===== src/rtl/cobra_bus_pkg.sv =====
// Shared types, constants and the address decoder for the cobra bus controller.
package cobra_bus_pkg;

    typedef enum logic [2:0] {
        BUS_IDLE,
        BUS_MEM,
        BUS_WAITCNT,
        BUS_IO,
        BUS_DONE
    } bus_state_t;

    typedef enum logic [1:0] {
        ACC_NONE,
        ACC_RD,
        ACC_WR
    } acc_t;

    typedef enum logic [1:0] {
        REG_ROM,
        REG_RAM,
        REG_NONE
    } region_t;

    localparam logic [7:0] BUS_IDLE_DATA = 8'hFF;

    // ROM wins over RAM so a ROM_BITS of 16 still decodes sensibly.
    function automatic region_t decode_region(input logic [15:0] addr, input int rom_bits);
        if ({16'd0, addr} < (32'd1 << rom_bits)) return REG_ROM;
        if (addr[15]) return REG_RAM;
        return REG_NONE;
    endfunction

endpackage


===== src/rtl/frame_int_gen.sv =====
// Free-running frame counter that raises a bounded, acknowledgeable int_n pulse.
module frame_int_gen #(
    parameter int INT_PERIOD = 40000,
    parameter int INT_WIDTH  = 64
) (
    input  logic clk,
    input  logic reset,
    input  logic intcycle_n,
    output logic int_n
);

    localparam int CW = (INT_PERIOD > 1) ? $clog2(INT_PERIOD) : 1;
    localparam int WW = $clog2(INT_WIDTH + 1);

    logic [CW-1:0] period_cnt;
    logic [WW-1:0] width_cnt;
    logic          period_hit;

    assign period_hit = (period_cnt == CW'(INT_PERIOD - 1));

    // NOTE: sequential state uses non-blocking assignments so every register updates from pre-edge values.
    always_ff @(posedge clk) begin
        if (reset) begin
            period_cnt <= '0;
            width_cnt  <= '0;
            int_n      <= 1'b1;
        end else begin
            period_cnt <= period_hit ? '0 : period_cnt + CW'(1);
            // A period boundary during an active pulse is ignored, so the pulse never stretches.
            if (!int_n) begin
                if (!intcycle_n || width_cnt == WW'(INT_WIDTH - 1)) begin
                    int_n <= 1'b1;
                end else begin
                    width_cnt <= width_cnt + WW'(1);
                end
            end else if (period_hit) begin
                int_n     <= 1'b0;
                width_cnt <= '0;
            end
        end
    end

endmodule


===== src/rtl/z80_bus_ctrl.sv =====
// Turns tv80 T1 cycles into ROM, RAM or I/O accesses, stretches them with wait_n
// and returns read data on di/dinst; also hosts the frame interrupt generator.
module z80_bus_ctrl
    import cobra_bus_pkg::*;
#(
    parameter int ROM_BITS   = 11,
    parameter int MEM_WAIT   = 1,
    parameter int IO_TIMEOUT = 15,
    parameter int INT_PERIOD = 40000,
    parameter int INT_WIDTH  = 64
) (
    input  logic                clk,
    input  logic                reset,
    input  logic [6:0]          ts,
    input  logic                iorq,
    input  logic                no_read,
    input  logic                write,
    input  logic                rfsh_n,
    input  logic                intcycle_n,
    input  logic [15:0]         A,
    input  logic [7:0]          dout,
    output logic [7:0]          di,
    output logic [7:0]          dinst,
    output logic                wait_n,
    output logic                int_n,
    output logic [ROM_BITS-1:0] rom_addr,
    input  logic [7:0]          rom_rdata,
    output logic [14:0]         ram_addr,
    output logic                ram_we,
    output logic [7:0]          ram_wdata,
    input  logic [7:0]          ram_rdata,
    output logic [7:0]          io_addr,
    output logic                io_rd,
    output logic                io_wr,
    output logic [7:0]          io_wdata,
    input  logic [7:0]          io_rdata,
    input  logic                io_ready
);

    bus_state_t state;
    acc_t       acc;
    region_t    region;
    logic       is_io;
    logic [2:0] wait_cnt;
    logic [3:0] io_cnt;

    logic       req;
    acc_t       req_acc;
    region_t    req_region;
    logic [7:0] mem_rdata;
    logic       unused_ts;

    assign unused_ts = ^ts[6:1];
    assign dinst     = di;

    // NOTE: every always_comb output gets a default first, so no path can infer a latch.
    always_comb begin
        req        = ts[0] && rfsh_n && intcycle_n;
        req_acc    = ACC_NONE;
        req_region = decode_region(A, ROM_BITS);
        if (iorq) begin
            req_acc = write ? ACC_WR : ACC_RD;
        end else if (write) begin
            req_acc = ACC_WR;
        end else if (!no_read) begin
            req_acc = ACC_RD;
        end
    end

    always_comb begin
        mem_rdata = BUS_IDLE_DATA;
        case (region)
            REG_ROM: mem_rdata = rom_rdata;
            REG_RAM: mem_rdata = ram_rdata;
            default: mem_rdata = BUS_IDLE_DATA;
        endcase
    end

    always_ff @(posedge clk) begin
        if (reset) begin
            state     <= BUS_IDLE;
            acc       <= ACC_NONE;
            region    <= REG_NONE;
            is_io     <= 1'b0;
            wait_cnt  <= '0;
            io_cnt    <= '0;
            di        <= BUS_IDLE_DATA;
            wait_n    <= 1'b1;
            rom_addr  <= '0;
            ram_addr  <= '0;
            ram_we    <= 1'b0;
            ram_wdata <= '0;
            io_addr   <= '0;
            io_rd     <= 1'b0;
            io_wr     <= 1'b0;
            io_wdata  <= '0;
        end else begin
            case (state)
                BUS_IDLE: begin
                    if (req && req_acc != ACC_NONE) begin
                        acc    <= req_acc;
                        wait_n <= 1'b0;
                        if (iorq) begin
                            state    <= BUS_IO;
                            is_io    <= 1'b1;
                            region   <= REG_NONE;
                            io_cnt   <= '0;
                            io_addr  <= A[7:0];
                            io_wdata <= dout;
                            io_rd    <= (req_acc == ACC_RD);
                            io_wr    <= (req_acc == ACC_WR);
                        end else begin
                            state     <= BUS_MEM;
                            is_io     <= 1'b0;
                            region    <= req_region;
                            rom_addr  <= A[ROM_BITS-1:0];
                            ram_addr  <= A[14:0];
                            ram_wdata <= dout;
                            // Writes to ROM or the unmapped hole never reach a strobe.
                            ram_we    <= (req_acc == ACC_WR) && (req_region == REG_RAM);
                        end
                    end
                end
                BUS_MEM: begin
                    ram_we <= 1'b0;
                    if (region == REG_RAM && MEM_WAIT > 0) begin
                        state    <= BUS_WAITCNT;
                        wait_cnt <= 3'(MEM_WAIT - 1);
                    end else begin
                        state <= BUS_DONE;
                    end
                end
                BUS_WAITCNT: begin
                    if (wait_cnt == 3'd0) begin
                        state <= BUS_DONE;
                    end else begin
                        wait_cnt <= wait_cnt - 3'd1;
                    end
                end
                BUS_IO: begin
                    if (io_ready || io_cnt == 4'(IO_TIMEOUT - 1)) begin
                        state <= BUS_DONE;
                        io_rd <= 1'b0;
                        io_wr <= 1'b0;
                        if (acc == ACC_RD) begin
                            di <= io_ready ? io_rdata : BUS_IDLE_DATA;
                        end
                    end else if (io_cnt != 4'hF) begin
                        io_cnt <= io_cnt + 4'd1;
                    end
                end
                BUS_DONE: begin
                    state  <= BUS_IDLE;
                    wait_n <= 1'b1;
                    if (!is_io && acc == ACC_RD) begin
                        di <= mem_rdata;
                    end
                end
                default: state <= BUS_IDLE;
            endcase
        end
    end

    frame_int_gen #(
        .INT_PERIOD(INT_PERIOD),
        .INT_WIDTH (INT_WIDTH)
    ) u_frame_int (
        .clk       (clk),
        .reset     (reset),
        .intcycle_n(intcycle_n),
        .int_n     (int_n)
    );

endmodule


===== config.mk =====
export PLATFORM = ihp-sg13g2
export DESIGN_NAME = z80_bus_ctrl
export DESIGN_NICKNAME = d
export VERILOG_FILES = /design/src/rtl/cobra_bus_pkg.sv /design/src/rtl/frame_int_gen.sv /design/src/rtl/z80_bus_ctrl.sv
export SDC_FILE = /design/constraint.sdc
export NUM_CORES = 1
export LEC_CHECK = 0
export ABC_AREA = 0
export ABC_CLOCK_PERIOD_IN_PS = 1300
export BUFFER_PORTS_ARGS = -buffer_cell sg13g2_buf_2
export CORE_UTILIZATION = 55
export DETAILED_ROUTE_END_ITERATION = 10
export GPL_TIMING_DRIVEN = 0
export PLACE_DENSITY = 0.89
export SLEW_MARGIN = 0
export SYNTH_ARGS = -nofsm -noshare
export SYNTH_HDL_FRONTEND = slang
export SYNTH_SLANG_ARGS = --single-unit

===== constraint.sdc =====
create_clock -name clk -period 1.3 [get_ports clk]
set_input_delay 0.325 -clock clk [delete_from_list [all_inputs] [get_ports clk]]
set_output_delay 0.325 -clock clk [all_outputs]
set_load 0.05 [all_outputs]

-- Word level (Yosys, flattened, before mapping)
Cells that the tools add are included.
- bits in registers: 101
- input bits: 63
- logic and storage cells: 132
- add/subtract/negate cells: 4
- order comparisons: 1
- equality and inequality tests: 26
- multiplexer cells: 51
- bitwise operators: 1
- reductions and logical operators: 30
- operators by type and width (kind ; number):
    8-bit 2-to-1 mux ; 4
    8-bit case mux with 2 select lines ; 2
    2-bit != test, second input constant ; 12
    7-bit 2-to-1 mux ; 3
    2-bit 2-to-1 mux ; 9
    3-bit 2-to-1 mux ; 6
    16-bit by 1-bit adder with 16-bit output, second input constant ; 1
    16-bit == test, second input constant ; 1
    16-bit by 12-bit less-than comparator with 1-bit output, second input constant ; 1
    1-bit 2-to-1 mux ; 16
    4-bit 2-to-1 mux ; 4
    3-bit AND reduction ; 5
    3-bit case mux with 4 select lines ; 1
    2-bit nonzero test ; 6
    2-bit by 1-bit == test with 1-bit output, second input constant ; 4
    1-bit case mux with 2 select lines ; 4
    4-bit case mux with 2 select lines ; 1
    4-bit AND reduction ; 2
    7-bit by 1-bit adder with 7-bit output, second input constant ; 1
    7-bit by 6-bit == test with 1-bit output, second input constant ; 1
    3-bit by 2-bit == test with 1-bit output, second input constant ; 2
    3-bit logical NOT ; 2
    3-bit case mux with 2 select lines ; 1
    2-bit AND reduction ; 3
    other kinds (15) ; 21

-- Longest topological paths before layout
- depth after elaboration: 10
- mapped depth: 8
- mapped depth without buffers: 4

-- Cells and area by module
From an unflattened synthesis, not the netlist that was laid out.
- cells, all modules: 525
- area total of the unflattened synthesis: 8503.8 sq um
- by module, submodules not included (module ; instances ; cells each ; area an instance (sq um) ; sequential area each (sq um)):
    z80_bus_ctrl ; 1 ; 390 ; 6210.4 ; 3233.3
    frame_int_gen ; 1 ; 135 ; 2293.4 ; 1175.7

-- Worst setup path before layout
Ideal clock, no wire load.
- path kind: input-to-reg
- start point: input rfsh_n
- end point: register ram_addr[10]
- setup time: 0.122 ns
- data arrival time: 1.111 ns
- path slack: 0.068 ns
- stages on the path: 7
- cell sequence: nand3_1 > a21o_1 > buf_4 > nor3_2 > buf_4 > buf_8 > mux2_1
- word-level cells in the longest chain between the ends: 4
- RTL lines (element ; line ; source):
    start: declaration ; z80_bus_ctrl.sv:18 ; input logic rfsh_n,
    1-bit logical AND (2 in a row) ; z80_bus_ctrl.sv:58 ; req = ts[0] && rfsh_n && intcycle_n;
    1-bit logical AND ; z80_bus_ctrl.sv:100 ; if (req && req_acc != ACC_NONE) begin
    3-bit AND reduction (no line) ; -- ;
    end signal: assignment ; z80_bus_ctrl.sv:117 ; ram_addr <= A[14:0];
    end: declaration ; z80_bus_ctrl.sv:28 ; output logic [14:0] ram_addr,
No other way between the ends.
A chain may end at the register's enable or synchronous reset.

-- Final worst setup path
- start point: register state[1]
- end point: register io_wdata[0]
- word-level cells in the longest chain between the ends: 2
- RTL lines (element ; line ; source):
    start: declaration ; z80_bus_ctrl.sv:40 ; bus_state_t state;
    start signal: assignment ; z80_bus_ctrl.sv:81 ; state <= BUS_IDLE;
    start signal: assignment ; z80_bus_ctrl.sv:104 ; state <= BUS_IO;
    start signal: assignment ; z80_bus_ctrl.sv:113 ; state <= BUS_MEM;
    3-bit logical NOT ; z80_bus_ctrl.sv:98 ; case (state)
    3-bit AND reduction (no line) ; -- ;
    end signal: assignment ; z80_bus_ctrl.sv:109 ; io_wdata <= dout;
    end: declaration ; z80_bus_ctrl.sv:35 ; output logic [7:0] io_wdata,
No other way between the ends.

==> run metrics <==
Leak approximately 0.34 uW; routed wl Metal3 around 8000 um; Initial Utilization 0.565; post-synthesis compound-gate area fraction 0.0848; WL Metal2 roughly 12000 um; gr usage total 0.111; Syn Area/Cell ~17 um2; largest net degree at the start of global routing 17; post-synthesis mux area share 0.0809; footprint of the multi-input gates between 3000 and 4000 um2; skew final approximately 0.0071 ns; crit path time final 1.30 ns; worst-path fanout max 8; Routed WL roughly 23000 um; DRC errors left 0; fmax just under 800 MHz; Core ar. approximately 16000 um2; PortBufs between 100 and 150; routed len/inst between 20 and 30 um; clock-pin slew on the worst setup and hold paths roughly 0.030 ns; Max clock buf depth 2; clock net sink count 90; share of layout cells above drive strength 1 0.270; fin nets slightly below 900; CP Class register to register; io pins between 100 and 150; post-synthesis simple-gate area fraction 0.244; Root Buffer buf_4; actual slew at the worst max-slew pin between 0.3 and 0.4 ns; Hold WC Path Type primary input to register; HPWL Detailed 15800 um; Netlist cell types 33; Post-DRT Antenna Nets 0; die width ~160 um; commonest cells after routing, fill and taps aside buf_2, tiehi, dfrbpq_1; FP Rows 33; failing checks max-fanout violations; Die H 163 um; synth warn 1; CTS tree built; Worst Path Arrival roughly 1.5 ns; final setup vio count 0; Storage cell area ~4400 um2; Fin Hold WS ~0.17 ns; Mapped Cells around 530; unrepaired setup endpoints after global routing yes; Syn-to-layout area delta 33.6%; GPL Wtd Cong roughly 0.52; antenna cells 0; Final Cycle Share 1.00; post-synthesis sequential area ratio 0.492; CTS Hold Bufs 0; Max-slew headroom 0.871; Synth Register Bits 90; worst skew pair latency around 0.34 ns; First-pass DRT Iterations 5; Final Hold Fails 0; CP required around 1.5 ns; initial antenna violation count 0; CP endpoint kind register; DRT iter0 DRCs 406; max-fanout violation count 1; Power per Cell Area about 500 nW/um2; XOR/XNOR Fraction of Synth Area 0.0227; Routed Metal4 length around 2300 um; global-route wire length before repair roughly 33000 um; CP startpoint kind register; cts bufs inserted 17; commonest non-fill, non-tap cell in the layout buf_2; number of max-cap violations 0; grt ovf 0; mean number of vias per cell about 5.8; Fill cells 639; Cell Area, Synth 8970 um2; main combinational cell family by area after synthesis simple AND/OR/NAND/NOR gates; status finished with violations; Max VDD drop between 0.007 and 0.008 V; max-slew violation count 0; Finished Layout Cells around 820; placed cells 778; via count 4795; full die area 26500 um2; CTS H-tree depth 4; Well Taps 0; vias in the first global route 4682
## routing by layer
| layer | share of wire | GRT usage | up-vias |
|---|---|---|---|
| Metal1 | - | - | 2349 |
| Metal2 | 0.54 | 0.309 | 2136 |
| Metal3 | 0.36 | 0.145 | 308 |
| Metal4 | 0.10 | 0.0116 | 2 |
| Metal5 | 0.0016 | 0 | - |
## cells by family after synthesis
logic type / count (synthesis)
simple gates: 233
compound gates: 81
buf+inv: 75
mux: 40
other cells: 1
xor+xnor: 14
flops: 90
## path summary, 6_finish.rpt
check	from	end	slack, ns	cells after the start
max reg2reg	state[1]	io_wdata[0]	0.0005	11
min reg2reg	io_wdata[7]	io_wdata[7]	0.31	2
min	dout[1]	io_wdata[1]	0.17	3
max	state[1]	io_wdata[0]	0.0005	11
## flip-flops by register name, indices dropped and copies added (netlist names), 3 cells and up
name,flops
di,8
io_addr,8
io_cnt,4
io_wdata,8
ram_addr,5
ram_wdata,8
rom_addr,10
state,3
u_frame_int.period_cnt,16
u_frame_int.width_cnt,7
wait_cnt,3
## synth_stat cells (all sizes together)
| cell type | instances | area, um2 |
|---|---|---|
| a22oi | 2 | 21.7 |
| nand2b | 17 | 154 |
| a21oi | 45 | 408 |
| a21o | 3 | 38.1 |
| o21ai | 29 | 263 |
| and3 | 3 | 38.1 |
| buf | 58 | 584 |
| inv | 17 | 92.5 |
| xnor2 | 9 | 131 |
| nand4 | 6 | 65.3 |
| mux2 | 40 | 726 |
| nand3b | 4 | 50.8 |
| tiehi | 1 | 7.26 |
| nor3 | 27 | 274 |
| nand3 | 15 | 136 |
| or4 | 4 | 58.1 |
| and4 | 3 | 43.5 |
| or2 | 10 | 90.7 |
| and2 | 3 | 27.2 |
| nor2b | 48 | 435 |
| nor4 | 15 | 185 |
| a221oi | 2 | 29.0 |
| xor2 | 5 | 72.6 |
| dfrbpq | 90 | 4410 |
| nor2 | 29 | 250 |
| nand2 | 45 | 327 |
| or3 | 4 | 50.8 |
## worst max-delay path, cell delays in order, from the launching register on
cell and delay [ns]:
dfrbpq_2 0.20, buf_8 0.08, or3_1 0.15, buf_8 0.09
buf_16 0.07, nor3_2 0.10, buf_4 0.13, buf_16 0.08
buf_16 0.07, buf_16 0.07, nand2_2 0.05, a21oi_2 0.07
## through the flow
stage                util  worst slack, ns  instance area (um2)  power (uW)  setup TNS, ns
finish              0.755         0.000462                12000        5940              0
global route        0.755          -0.0572                12000        6100         -0.761
CTS                 0.747          0.00243                11800        5910              0
detailed placement  0.691           -0.610                11000        4240         -23.04
global placement    0.678           -0.154                10800        4200          -3.19
floorplan               -           0.0677                 9610        4070              0
## repair_timing
item	CTS	global route
endpoints found under the setup margin	63	65
gates resized for setup	47	23
endpoints found under the hold margin	0	0
pin swaps	10	16
setup buffers	13	12
## final cells by class
type                    count  area share
plain buffers              56      0.0530
clock buffers              17      0.0327
clock inverters             6     0.00273
flip-flops and latches     90       0.369
inverters                  17     0.00772
repair buffers            177       0.149
multi-input cells         368       0.332
tie cells                  90      0.0545
## power by group
| part | switching (uW) | internal [uW] | total, uW |
|---|---|---|---|
| logic | 297 | 222 | 519 |
| clock network | 708 | 942 | 1650 |
| registers | 20.6 | 3750 | 3770 |
| total | 1030 | 4920 | 5940 |
Power figures use the tool's default switching activity.
